===== config.mk =====
export PLATFORM = ihp-sg13g2
export DESIGN_NAME = reg_bank_arbiter
export DESIGN_NICKNAME = d
export VERILOG_FILES = /design/src/rtl/reg_bank_arbiter_pkg.sv /design/src/rtl/rr_arbiter.sv /design/src/rtl/reg_bank_arbiter.sv
export SDC_FILE = /design/constraint.sdc
export NUM_CORES = 1
export LEC_CHECK = 0
export ABC_AREA = 1
export BUFFER_PORTS_ARGS = -buffer_cell sg13g2_buf_4
export CORE_MARGIN = 20
export CORE_UTILIZATION = 41
export DETAILED_ROUTE_END_ITERATION = 10
export PLACE_DENSITY = 0.87
export SLEW_MARGIN = 20
export SYNTH_ARGS = -nofsm -noshare
export SYNTH_HDL_FRONTEND = slang
export SYNTH_SLANG_ARGS = --single-unit

===== constraint.sdc =====
create_clock -name clk -period 1 [get_ports clk]
set_clock_uncertainty 0.15 [all_clocks]
set_input_delay 0.05 -clock clk [delete_from_list [all_inputs] [get_ports clk]]
set_output_delay 0.05 -clock clk [all_outputs]
set_load 0.02 [all_outputs]

===== src/rtl/reg_bank_arbiter_pkg.sv =====
// Shared types and default widths for the register-bank arbiter.
// Optional grant locking is enabled with the ARB_LOCK_EN macro.
`ifndef REG_BANK_ARBITER_PKG_SV
`define REG_BANK_ARBITER_PKG_SV
package reg_bank_arbiter_pkg;

  typedef enum logic {
    IDLE  = 1'b0,
    GRANT = 1'b1
  } state_t;

  localparam int DEF_WIDTH = 16;
  localparam int DEF_AW    = 3;

  // Index width for a requester pointer; never zero even for a single lane.
  function automatic int ptr_width(input int n);
    return (n > 1) ? $clog2(n) : 1;
  endfunction

endpackage
`endif


===== src/rtl/rr_arbiter.sv =====
// Combinational round-robin pick: first unmasked request at or above ptr,
// wrapping modulo NREQ, plus the pointer that follows the winner.
module rr_arbiter #(
  parameter int NREQ = 2,
  parameter int PW   = 1
) (
  input  logic [NREQ-1:0] req,
  input  logic [NREQ-1:0] mask,
  input  logic [PW-1:0]   ptr,
  output logic [NREQ-1:0] win_onehot,
  output logic [PW-1:0]   win_idx,
  output logic [PW-1:0]   next_ptr,
  output logic            any
);

  logic [NREQ-1:0] masked;
  logic [PW-1:0]   cand;

  always_comb begin
    masked     = req & ~mask;
    win_onehot = '0;
    win_idx    = '0;
    next_ptr   = ptr;
    any        = 1'b0;
    cand       = '0;
    for (int k = 0; k < NREQ; k++) begin
      cand = PW'((int'(ptr) + k) % NREQ);
      if (!any && masked[cand]) begin
        any              = 1'b1;
        win_idx          = cand;
        win_onehot[cand] = 1'b1;
        next_ptr         = PW'((int'(cand) + 1) % NREQ);
      end
    end
  end

endmodule


===== src/rtl/reg_bank_arbiter.sv =====
// Round-robin sharing of one external single-port register bank between
// NREQ requesters; optional grant locking when ARB_LOCK_EN is defined.
module reg_bank_arbiter
  import reg_bank_arbiter_pkg::*;
#(
  parameter int NREQ  = 2,
  parameter int WIDTH = DEF_WIDTH,
  parameter int AW    = DEF_AW
) (
  input  logic                  clk,
  input  logic                  reset,
  input  logic [NREQ-1:0]       req,
  input  logic [NREQ-1:0]       we,
  input  logic [NREQ*AW-1:0]    addr,
  input  logic [NREQ*WIDTH-1:0] wdata,
`ifdef ARB_LOCK_EN
  input  logic [NREQ-1:0]       lock,
`endif
  output logic [NREQ-1:0]       gnt,
  output logic [NREQ-1:0]       rvalid,
  output logic [WIDTH-1:0]      rdata,
  output logic                  bank_load,
  output logic [AW-1:0]         bank_addr,
  output logic [WIDTH-1:0]      bank_in,
  input  logic [WIDTH-1:0]      bank_out
);

  localparam int PW = ptr_width(NREQ);

  state_t          state;
  logic [PW-1:0]   ptr;
  logic [PW-1:0]   win;
  logic [NREQ-1:0] arb_onehot;
  logic [PW-1:0]   arb_idx;
  logic [PW-1:0]   arb_next;
  logic            arb_any;
  logic            hold;

  // The current grantee is masked so it cannot win two arbitrations in a row.
  rr_arbiter #(.NREQ(NREQ), .PW(PW)) u_rr (
    .req        (req),
    .mask       (gnt),
    .ptr        (ptr),
    .win_onehot (arb_onehot),
    .win_idx    (arb_idx),
    .next_ptr   (arb_next),
    .any        (arb_any)
  );

`ifdef ARB_LOCK_EN
  assign hold = (state == GRANT) && lock[win] && req[win];
`else
  assign hold = 1'b0;
`endif

  always_ff @(posedge clk) begin
    if (reset) begin
      state  <= IDLE;
      gnt    <= '0;
      win    <= '0;
      ptr    <= '0;
      rvalid <= '0;
      rdata  <= '0;
    end else begin
      rvalid <= '0;
      if (state == GRANT && !we[win]) begin
        rdata  <= bank_out;
        rvalid <= gnt;
      end
      if (hold) begin
        // Locked grantee keeps the bank; gnt, win and the pointer stay put.
        state <= GRANT;
      end else if (arb_any) begin
        state <= GRANT;
        gnt   <= arb_onehot;
        win   <= arb_idx;
        ptr   <= arb_next;
      end else begin
        state <= IDLE;
        gnt   <= '0;
      end
    end
  end

  always_comb begin
    bank_load = 1'b0;
    bank_addr = '0;
    bank_in   = '0;
    if (state == GRANT) begin
      bank_addr = addr[int'(win)*AW +: AW];
      bank_in   = wdata[int'(win)*WIDTH +: WIDTH];
      bank_load = we[win] & ~reset;
    end
  end

endmodule


After elaboration in Yosys (flattened, before gate mapping)
Cells that the tools add are included.
{"block": "classes", "n_reduce_logical": 10, "n_addsub": 2, "n_lt_le_gt_ge": 5, "n_mux": 22, "shift": 2, "multipliers": 1, "bitwise": 7}
{"operator": "$shiftx 32x6->16", "count": 1}
{"operator": "$mux 1", "count": 16}
{"operator": "$mux 16", "count": 1}
{"operator": "$lt 1x2->1 const B", "count": 3}
{"operator": "$shiftx 6x4->3", "count": 1}
{"operator": "$logic_and 1x1->1", "count": 4}
{"operator": "$mux 2", "count": 2}
{"operator": "$reduce_or 2->1", "count": 2}
{"operator": "$mul 1x2->3 const B", "count": 1}
{"operator": "$mux 3", "count": 1}
{"operator": "$not 1->1", "count": 3}
{"operator": "$add 1x1->1 const B", "count": 2}
{"operator": "$and 2x2->2", "count": 1}
{"operator": "$demux 1 s1", "count": 2}
{"operator": "$ge 1x1->1 const B", "count": 2}
{"operator": "$logic_not 1->1", "count": 2}
{"operator": "$not 2->2", "count": 1}
{"operator": "$or 2x2->2", "count": 1}
{"operator": "$reduce_and 2->1", "count": 1}
{"operator": "$reduce_bool 2->1", "count": 1}
{"operator": "$and 1x1->1", "count": 1}
{"block": "word_totals", "word_cells": 55, "output_inout_bits": 40, "reg_bits": 23, "input_bits": 60}

Longest topological paths before layout
Gate-level depths: netlist of the first run.
{"block": "depth", "depth_word": 10, "mapped_depth": 8, "mapped_depth_nobuf": 6}

Hierarchy
Synthesis of the first run repeated with hierarchy kept, for this count alone.
{"block": "hier_totals", "hier_cells": 208, "area_unflattened_um2": 2714.3}
{"module": "reg_bank_arbiter", "seq_area_each_um2": 1126.7, "area_per_inst_um2": 2578.3, "instances": 1, "cells_per_inst": 194}
{"module": "rr_arbiter", "seq_area_each_um2": 0.0, "area_per_inst_um2": 136.1, "instances": 1, "cells_per_inst": 14}

Worst setup path before layout of the first run
No wires, ideal clock.
{"block": "synth_timing", "path_type": "reg-to-reg", "start": "register win", "end": "register rdata[10]", "n_path_buf": 3, "path_slack_ns": 0.027, "arrival_ns": 0.706, "required_ns": 0.733, "path_stages_with_launch": 9, "period_less_slack_ns": 0.973, "setup_ns": 0.117, "cell_sequence": "dfrbpq_1 buf_8 inv_2 nand2_2 nand3_1 buf_4 buf_8 nand2b_2 nor2b_1"}
{"block": "synth_between", "elab_chain_len": 4}
{"item": "start: declaration", "line_no": "reg_bank_arbiter.sv:32", "text": "logic [PW-1:0] win;"}
{"item": "start signal: assignment", "line_no": "reg_bank_arbiter.sv:76", "text": "win <= arb_idx;"}
{"item": "$mux 1 (not written as such) (2 in series)", "line_no": "reg_bank_arbiter.sv:66", "text": "if (state == GRANT && !we[win]) begin"}
{"item": "$logic_not 1->1", "line_no": "reg_bank_arbiter.sv:66"}
{"item": "$logic_and 1x1->1", "line_no": "reg_bank_arbiter.sv:66"}
{"item": "end signal: assignment", "line_no": "reg_bank_arbiter.sv:67", "text": "rdata <= bank_out;"}
{"item": "end: declaration", "line_no": "reg_bank_arbiter.sv:21", "text": "output logic [WIDTH-1:0] rdata,"}
No other way between the ends. The select of a mux whose other input is x is not followed.
A chain may end at the register's enable or synchronous reset.

Worst setup path in the final report of the first run
{"block": "layout_timing", "start": "register win", "end": "output port bank_in[13]"}
{"block": "layout_between", "elab_chain_len": 2}
{"item": "$shiftx 32x6->16", "line_no": "reg_bank_arbiter.sv:91", "text": "bank_in = wdata[int'(win)*WIDTH +: WIDTH];"}
{"item": "$mux 16", "line_no": "reg_bank_arbiter.sv:89", "text": "if (state == GRANT) begin"}
{"item": "end: declaration", "line_no": "reg_bank_arbiter.sv:24", "text": "output logic [WIDTH-1:0] bank_in,"}
No other way between the ends.

==> results of run 1 <==
final timing paths:
check / start / to / slack, ns / cells after the start
setup / recovery: win / bank_in[13] / -0.08 / 5
hold / removal: bank_out[10] / rdata[10] / 0.001 / 5
setup reg to reg: win / rdata[0] / -0.07 / 7
hold reg to reg: gnt[0] / rvalid[0] / 0.16 / 2
routing by layer:
metal / wire length, um / vias to the layer above / share of wire (%) / GRT usage (%)
Metal4: 425 / 0 / 4.7 / 0
Metal2: 5840 / 862 / 65 / 24.4
Metal1: - / 945 / - / -
Metal5: 0 / - / 0 / 0
Metal3: 2700 / 61 / 30 / 9.27
registers in the layout, summed over array words and instances (netlist names):
| signal | cells |
|---|---|
| rvalid | 2 |
| state | 1 |
| ptr | 1 |
| rdata | 16 |
| win | 1 |
| gnt | 2 |
worst register-to-register path, stage by stage (launching register included):
cell	delay [ns]
dfrbpq_2	0.21
buf_1	0.08
nand2_2	0.05
nand3_1	0.09
buf_4	0.11
buf_8	0.08
nand2b_1	0.06
nor2b_1	0.12
logic make-up (layout without fill, tap and decap cells):
group / after synthesis / after routing / synth area share [%]
flops: 23 / 23 / 42.7
compound gates: 42 / 42 / 14.6
buf+inv: 58 / 196 / 14.7
simple gates: 77 / 77 / 27.8
other cells: 1 / 23 / 0.275
timing repair:
| item | 4_1_cts | 5_1_grt |
|---|---|---|
| pin swaps | 5 | 12 |
| hold buffers | 12 | 0 |
| hold endpoints to repair | 13 | 0 |
| gates cloned | 0 | 0 |
| endpoints found under the setup margin | 23 | 38 |
| gates resized for setup | 35 | 30 |
| setup buffers | 6 | 6 |
cell usage after synthesis, types with 8 or more instances:
master	n
buf_1	10
nor2b_1	16
dfrbpq_1	23
a21oi_1	21
nand2b_2	8
inv_1	42
o21ai_1	20
nand4_1	16
nand2_1	21
nand2b_1	8
cell type report:
type	instances	area [um2]
Clock buffer	5	72.6
Clock inverter	1	5.44
Fill cell	210	914
Inverter	43	236
Multi-Input combinational cell	119	1210
Sequential cell	23	1130
Tie cell	23	167
Timing Repair Buffer	147	2290
report_power, final:
part / internal [mW] / switching, mW
clock: 0.187 / 0.190
sequential: 1.33 / 0.0263
combinational: 0.507 / 0.347
total: 2.02 / 0.563
==> run_results.csv, run 1 <==
group,metric,value,unit
status,run_status,"finished with violations",
status,violations,"setup timing",
setup_path,worstSetupStartpointType,"flip-flop",
yosys,synth-main-ff-cell,"dfrbpq_1",
setup_path,end_kind,"output pin",
yosys,synth_cell_types,20,
global_routing,grt_pass1_vias,1747,
clock_tree,clk-insertion-delay-late,0.19,ns
clock_tree,path_clk_slew,0.04,ns
yosys,yosys.area.top_type,"dfrbpq_1",
placement,gp_congestion,0.491,
timing,post-route-period-util,108,%
cells_and_area,post-route-util,84.8,%
floorplanning,rows,20,
global_routing,grt.total_usage,7.91,%
drt,drt_iter0_drc,72,
cells_and_area,area_delta_synth_final,93.5,%
drt,wl_per_cell,24.8,um
setup_path,crit_buf_inv,3,
placement,dp_hpwl,6.45,mm
floorplanning,die_w,120,um
drt,drtAntennaViolNets,0,
yosys,synth_top_cell_area_share,42.7,%
placement,place_area,0.00435,mm2
timing,timing.slew.headroom,94.0,%
placement,io_buffers,99,
drt,viasPerCell,5.17,
setup_path,crit_fanout,8,
power_and_ir_drop,totalPowerFinal,2.59,mW
setup_path,critPathMaxStageDelay,0.21,ns
global_routing,grt_pass1_wl,12.2,mm
cells_and_area,nets,422,
yosys,synth_cells,201,
drt,vias,1868,
timing,timing.final.ws_setup,-0.0762,ns
timing,timing.hold.ws,0.00106,ns
global_routing,grt_max_degree,9,
timing,worstMarginPinSlew,0.152,ns
yosys,yosys_warnings,1,
clock_tree,numCtsBuffers,5,
cells_and_area,drive_gt1_share,43.8,%
clock_tree,clock-sinks,23,
clock_tree,tritoncts,"built",
power_and_ir_drop,p_leak,120,nW
setup_path,slowest_stage,"dfrbpq_2",
worst_hold_path,hold_class,"in -> reg",
floorplanning,num_tap_cells,0,
clock_tree,cts-root-buf,"buf_4",
drt,drt-total-wl,8.96,mm
setup_path,worstPathArrival,0.88,ns
drt,dr.pass1.iters,4,
placement,place_ws,-0.0102,ns
timing,fmax,0.929,GHz
yosys,ys_ff_latch,23,
timing,drv_fanout,0,
floorplanning,die_y,120,um
floorplanning,ios,100,
clock_tree,cts_buffer_depth,2,
setup_path,path_common_cell,"buf_8",
global_routing,grt_overflow,0,
timing,period_needed,1.08,ns
timing,drv_slew,0,
drt,drcViolationCount,0,
yosys,synth_seq_area_share,42.7,%
yosys,synthTopCellsByArea,"dfrbpq_1, inv_1, a21oi_1",
yosys,netlist_area,0.00264,mm2
timing,final_hold_viol_count,0,
cells_and_area,final_cell_count_no_fill,361,
floorplanning,core-area,0.00602,mm2
timing,finalSetupViolCount,35,
setup_path,path_class,"reg -> out",
timing,rsz0062_at_grt,"true",
yosys,avgSynthCellArea,13.1,um2
floorplanning,die-area,0.0145,mm2
floorplanning,start_util,43.8,%
run,maxCapViolations,0,
setup_path,critical_path.top_delay_family,"buffers and inverters",
clock_tree,ctsHtreeMaxLevel,2,
cells_and_area,mostFrequentLayoutCells,"buf_4, inv_1, tiehi, buf_8",
timing,finalSetupTns,-1.14,ns
power_and_ir_drop,irDropWorstVdd,6.86,mV
placement,placed_cells,333,
cells_and_area,design_area,0.00511,mm2
setup_path,cp_cell_sequence,"buf_8, buf_8, o21ai_1, a21oi_2, buf_8",
cells_and_area,layout_commonest_cell,"buf_4",
setup_path,crit_required,0.80,ns
global_routing,antenna_found_initial,0,
power_and_ir_drop,cellPowerDensity,507,mW/mm2
cells_and_area,antenna_cells,0,
(Power assumes the default switching activity.)
==> run 2: changes to the inputs <==
--- a/config.mk
+++ b/config.mk
@@ -5,13 +5,14 @@
 export SDC_FILE = /design/constraint.sdc
 export NUM_CORES = 1
 export LEC_CHECK = 0
-export ABC_AREA = 1
+export ABC_AREA = 0
 export BUFFER_PORTS_ARGS = -buffer_cell sg13g2_buf_4
 export CORE_MARGIN = 20
-export CORE_UTILIZATION = 41
+export CORE_UTILIZATION = 40
 export DETAILED_ROUTE_END_ITERATION = 10
 export PLACE_DENSITY = 0.87
 export SLEW_MARGIN = 20
 export SYNTH_ARGS = -nofsm -noshare
 export SYNTH_HDL_FRONTEND = slang
 export SYNTH_SLANG_ARGS = --single-unit
+export TNS_END_PERCENT = 10
==> run 2 against run 1 <==
The flow still finishes with violations (setup timing). Cell count is 11% lower. Combinational power is 9.8% lower. Synthesized area is 6.2% lower. Via count is 6.7% lower. Worst hold slack better by 0.14 ns. Sequential power is 3% lower. Critical path type unchanged.
==> run_results.csv, run 2 <==
group,metric,value,unit
yosys,synth_cells,160,
global_routing,grt_max_degree,9,
status,run_status,"finished with violations",
power_and_ir_drop,switching_share,21.5,%
placement,placed_cells,290,
drt,dr.pass1.iters,4,
floorplanning,start_util,41.9,%
floorplanning,die-area,0.0141,mm2
placement,gp_congestion,0.581,
cells_and_area,final_cell_count_no_fill,321,
clock_tree,ctsHtreeMaxLevel,2,
timing,timing.final.ws_setup,-0.158,ns
cells_and_area,antenna_cells,0,
yosys,yosys_warnings,1,
cells_and_area,top_register,"rdata",
yosys,synth-main-ff-cell,"dfrbpq_1",
power_and_ir_drop,power.share.clock,17.0,%
drt,drt-total-wl,10.6,mm
global_routing,grt_pass1_vias,1649,
cells_and_area,area_delta_synth_final,105,%
run,maxCapViolations,0,
timing,drv_slew,0,
timing,rsz0062_at_grt,"true",
timing,finalSetupViolCount,37,
timing,timing.slew.headroom,92.9,%
floorplanning,die_y,119,um
yosys,synth_top_cell_area_share,45.5,%
clock_tree,clk-insertion-delay-late,0.20,ns
placement,dp_hpwl,6.11,mm
floorplanning,num_tap_cells,0,
timing,fmax,0.863,GHz
yosys,yosys-top-cells-count,"nor2b_1, dfrbpq_1, a21oi_1, nand2_1, nand2b_1",
power_and_ir_drop,cellPowerDensity,496,mW/mm2
drt,drcViolationCount,0,
power_and_ir_drop,totalPowerFinal,2.52,mW
yosys,synth_seq_area_share,45.5,%
status,violations,"setup timing",
yosys,netlist_area,0.00248,mm2
floorplanning,rows,20,
timing,worstMarginPinSlew,0.177,ns
floorplanning,core-area,0.00591,mm2
floorplanning,ios,100,
setup_path,worstPathArrival,0.96,ns
clock_tree,path_clk_slew,0.05,ns
global_routing,grt.total_usage,9.09,%
timing,timing.hold.ws,0.141,ns
yosys,synthTopCellsByArea,"dfrbpq_1, nor2b_1, mux2_1",
power_and_ir_drop,irDropWorstVdd,4.63,mV
cells_and_area,layout_commonest_cell,"buf_4",
global_routing,grt_pass1_wl,13.4,mm
cells_and_area,largest_register_ffs,16,
yosys,synth_cell_types,15,
setup_path,crit_fanout,7,
clock_tree,numCtsBuffers,5,
yosys,yosys.area.top_type,"dfrbpq_1",
drt,drtAntennaViolNets,0,
power_and_ir_drop,p_int,1.98,mW
cells_and_area,nets,380,
drt,viasPerCell,5.43,
worst_hold_path,hold_class,"in -> reg",
cells_and_area,drive_gt1_share,45.2,%
clock_tree,cts-root-buf,"buf_4",
setup_path,path_class,"reg -> out",
drt,vias,1742,
drt,wl_per_cell,33.1,um
drt,drt_iter0_drc,120,
clock_tree,cts_buffer_depth,2,
floorplanning,die_w,119,um
power_and_ir_drop,p_comb_share,30.5,%
timing,post-route-period-util,116,%
placement,io_buffers,99,
yosys,synth_most_common_cell,"nor2b_1",
global_routing,grt_overflow,0,
setup_path,crit_required,0.80,ns
timing,period_needed,1.16,ns
yosys,ys_ff_latch,23,
timing,final_hold_viol_count,0,
timing,drv_fanout,0,
power_and_ir_drop,p_leak,121,nW
clock_tree,clock-sinks,23,
setup_path,worstSetupStartpointType,"flip-flop",
cells_and_area,mostFrequentLayoutCells,"buf_4, nor2b_1, tiehi, dfrbpq_1, buf_8",
yosys,avgSynthCellArea,15.5,um2
cells_and_area,reg_top3,"rdata (16), gnt (2), rvalid (2)",
global_routing,antenna_found_initial,0,
clock_tree,tritoncts,"built",
placement,place_ws,-0.0450,ns
power_and_ir_drop,switchingPower,542,uW
power_and_ir_drop,seqPwrFrac,52.5,%
setup_path,end_kind,"output pin",
==> run 2: changes by cell type in the layout (fill, tap and decap cells not counted), moves of 5 or more <==
cell	delta
nand2b_1	+10
buf_4	-8
mux2_1	+17
inv_1	-42
dlygate4sd3_1	+7
a21oi_1	-8
nor2b_2	-5
a21oi_2	+7
nand2b_2	-6
o21ai_1	-19
nor2b_1	+26
nand4_1	-16
==> run 2: final timing paths <==
kind	startpoint	end	slack, ns	cells after the start
hold reg to reg	gnt[0]	rvalid[0]	0.18	1
setup / recovery	win	bank_in[3]	-0.16	6
setup reg to reg	win	rdata[4]	-0.13	4
hold / removal	we[1]	rdata[14]	0.14	4
==> run 2: per-stage QoR <==
step | area [um2] | util (%) | setup TNS, ns
detailed placement | 4150 | 70.1 | -0.449
global route | 5090 | 86.0 | -5.04
CTS | 4970 | 84.0 | -2.41
global placement | 4150 | 70.1 | -0.274
floorplan | 2640 | - | -0.843
finish | 5090 | 86.0 | -3.58
==> run 2: timing repair <==
item                                   CTS  global route
setup endpoints to repair               34            38
hold buffers                            19             0
resized for setup                       52            16
pin swaps                               16             4
endpoints found under the hold margin   19             0
setup buffers                            2             2
==> run 2: worst max-delay path: stages (launching register included) <==
cell and delay, ns:
dfrbpq_2 0.20, buf_8 0.09, buf_16 0.08, buf_16 0.07, nand2b_1 0.12, a21oi_2 0.11
buf_8 0.10
==> run 2: cell type report <==
class,count,area [um2]
sequential,23,1130
timing repair buffer,142,2330
clock inverter,1,5.44
fill,186,829
inverter,1,7.26
tie,23,167
clock buffer,7,87.1
multi-input combinational,124,1360
==> run 2: per-layer routing <==
metal / wire, um / vias up / track usage (%) / share of wire (%)
Metal3: 3730 / 83 / 10.9 / 35
Metal5: 21 / - / 0 / 0.20
Metal4: 756 / 2 / 0.750 / 7.1
Metal1: - / 829 / - / -
Metal2: 6130 / 828 / 27.0 / 58
==> run 2: cells by family (layout without fill, tap and decap cells) <==
| group | Yosys count | count (layout) | share of synthesized area (%) |
|---|---|---|---|
| buf+inv | 12 | 151 | 4.10 |
| flops | 23 | 23 | 45.5 |
| simple gates | 86 | 86 | 30.0 |
| mux | 17 | 17 | 12.5 |
| compound gates | 21 | 21 | 7.69 |
| other cells | 1 | 23 | 0.293 |
==> run 2: power by group through the flow <==
stage          clock (mW)  sequential, mW  combinational, mW
2_1_floorplan           0            1.35              0.222
5_1_grt             0.468            1.32              0.804
3_5_place_dp            0            1.34              0.521
3_3_place_gp            0            1.33              0.510
6_report            0.430            1.32              0.770
4_1_cts             0.413            1.32              0.692
==> run 3: changes to the inputs <==
--- a/config.mk
+++ b/config.mk
@@ -11,6 +11,7 @@
 export CORE_UTILIZATION = 40
 export DETAILED_ROUTE_END_ITERATION = 10
 export PLACE_DENSITY = 0.87
+export REMOVE_ABC_BUFFERS = 1
 export SLEW_MARGIN = 20
 export SYNTH_ARGS = -nofsm -noshare
 export SYNTH_HDL_FRONTEND = slang
==> run 3 against run 2 <==
The flow still finishes with violations (setup timing). Total power down 3.6%. Maximum frequency up 3.0%. Worst setup slack better by 0.033 ns. Clock power down 14%. Non-clock buffer count up 1. Cell count down 0.31%. Register-to-register slack about the same. Largest power group unchanged.
==> run_results.csv, run 3 (synthesis gave the netlist of run 2 again) <==
group,metric,value,unit
timing,post-route-period-util,112,%
floorplanning,ios,100,
timing,drv_fanout,0,
timing,rsz0062_at_grt,"true",
setup_path,worstPathArrival,0.92,ns
floorplanning,die_y,119,um
clock_tree,clock-sinks,23,
global_routing,grt_pass1_wl,11.5,mm
global_routing,grt_max_degree,9,
setup_path,crit_buf_inv,4,
worst_hold_path,hp-start,"reset",
setup_path,critPathMaxStageDelay,0.20,ns
drt,viasPerCell,4.78,
run,maxCapViolations,0,
status,violations,"setup timing",
cells_and_area,nets,381,
drt,wl_per_cell,26.2,um
placement,place_area,0.00419,mm2
floorplanning,die_w,119,um
cells_and_area,mostFrequentLayoutCells,"buf_4, nor2b_1, tiehi, dfrbpq_1, buf_8",
timing,final_hold_viol_count,0,
cells_and_area,fillers,195,
cells_and_area,drive_gt1_share,45.3,%
setup_path,critical_path.top_delay_family,"buffers and inverters",
cells_and_area,largest_register_ffs,16,
power_and_ir_drop,irDropWorstVdd,4.44,mV
clock_tree,path_clk_slew,0.04,ns
global_routing,grt_pass1_vias,1577,
timing,drv_slew,0,
drt,drtAntennaViolNets,0,
drt,drt_iter0_drc,53,
cells_and_area,reg_top3,"rdata (16), gnt (2), rvalid (2)",
cells_and_area,antenna_cells,0,
drt,drt-total-wl,8.38,mm
timing,finalSetupViolCount,36,
clock_tree,ctsHtreeMaxLevel,2,
floorplanning,start_util,41.9,%
setup_path,path_class,"reg -> out",
global_routing,grt.total_usage,7.62,%
floorplanning,die-area,0.0141,mm2
cells_and_area,area.sequential,0.00113,mm2
timing,timing.hold.ws,0.0265,ns
clock_tree,clk-insertion-delay-late,0.19,ns
setup_path,crit_required,0.80,ns
clock_tree,cts_buffer_depth,2,
cells_and_area,design_area,0.00508,mm2
clock_tree,cts-root-buf,"buf_4",
placement,gp_congestion,0.603,
placement,io_buffers,99,
timing,timing.final.ws_setup,-0.125,ns
placement,dp_hpwl,6.21,mm
cells_and_area,top_register,"rdata",
clock_tree,tritoncts,"built",
setup_path,cp-startpoint,"win",
worst_hold_path,hold_class,"in -> reg",
timing,fmax,0.889,GHz
setup_path,end_kind,"output pin",
cells_and_area,multi_input_area,0.00136,mm2
setup_path,worstReg2RegStart,"win",
clock_tree,numCtsBuffers,5,
floorplanning,rows,20,
cells_and_area,final_cell_count_no_fill,320,
drt,drcViolationCount,0,
setup_path,worstSetupStartpointType,"flip-flop",
setup_path,crit_fanout,8,
cells_and_area,layout_commonest_cell,"buf_4",
floorplanning,core-area,0.00591,mm2
cells_and_area,post-route-util,85.9,%
global_routing,antenna_found_initial,0,
placement,placed_cells,292,
power_and_ir_drop,p_leak,121,nW
timing,period_needed,1.12,ns
setup_path,slowest_stage,"dfrbpq_2",
setup_path,cp_cell_sequence,"buf_8, buf_16, buf_16, nand2b_1, a21oi_2, buf_8",
status,run_status,"finished with violations",
global_routing,grt_overflow,0,
floorplanning,num_tap_cells,0,
drt,dr.pass1.iters,4,
timing,worstMarginPinSlew,0.151,ns
power_and_ir_drop,cellPowerDensity,479,mW/mm2
cells_and_area,area_delta_synth_final,105,%
timing,timing.slew.headroom,94.0,%
drt,vias,1531,
## run 3: path summary, 6_finish.rpt
check / slack (ns) / end / cells after the start
worst min register to register: 0.14 / rvalid[1] / 1
worst max-delay path: -0.12 / bank_addr[2] / 6
worst min-delay path: 0.03 / rvalid[1] / 4
worst max register to register: -0.12 / rdata[0] / 5
## run 3: through the flow
step | setup TNS (ns) | total power [mW] | setup slack (ns)
after floorplan | -8.31 | 1.55 | -0.499
after global placement | -0.136 | 1.86 | -0.0168
after detailed placement | -0.123 | 1.87 | -0.0185
after CTS | -3.05 | 2.36 | -0.111
after global routing | -4.68 | 2.52 | -0.176
final | -3.12 | 2.43 | -0.125
## run 3: worst min-delay path, stage by stage
cell and delay [ns]:
buf_4 0.09, nor2b_1 0.04, nor2b_2 0.09, and2_1 0.07
## run 3: area by class of cell
cell class              instances  share of cell area [%]
inverters                       1                   0.143
flip-flops and latches         23                    22.2
multi-input cells             124                    26.7
clock inverters                 1                   0.107
clock buffers                   5                    1.43
tie cells                      23                    3.29
repair buffers                143                    46.1
## run 3: what timing repair did
| action | in CTS | in global routing |
|---|---|---|
| endpoints found under the setup margin | 36 | 39 |
| hold buffers | 18 | 1 |
| setup buffers | 3 | 0 |
| gates resized for setup | 33 | 32 |
| hold endpoints to repair | 19 | 1 |
| pin swaps | 16 | 5 |
## run 3: per-layer routing
| layer | global-route usage [%] | vias up | wire length [um] |
|---|---|---|---|
| Metal1 | - | 830 | - |
| Metal2 | 18.1 | 681 | 4400 |
| Metal3 | 13.0 | 20 | 3910 |
| Metal4 | 0.102 | 0 | 72 |
| Metal5 | 0 | - | 0 |
## run 3: report_power, final
group | switching [mW] | internal, mW
combinational | 0.269 | 0.471
clock | 0.184 | 0.187
sequential | 0.0198 | 1.30
total | 0.473 | 1.96
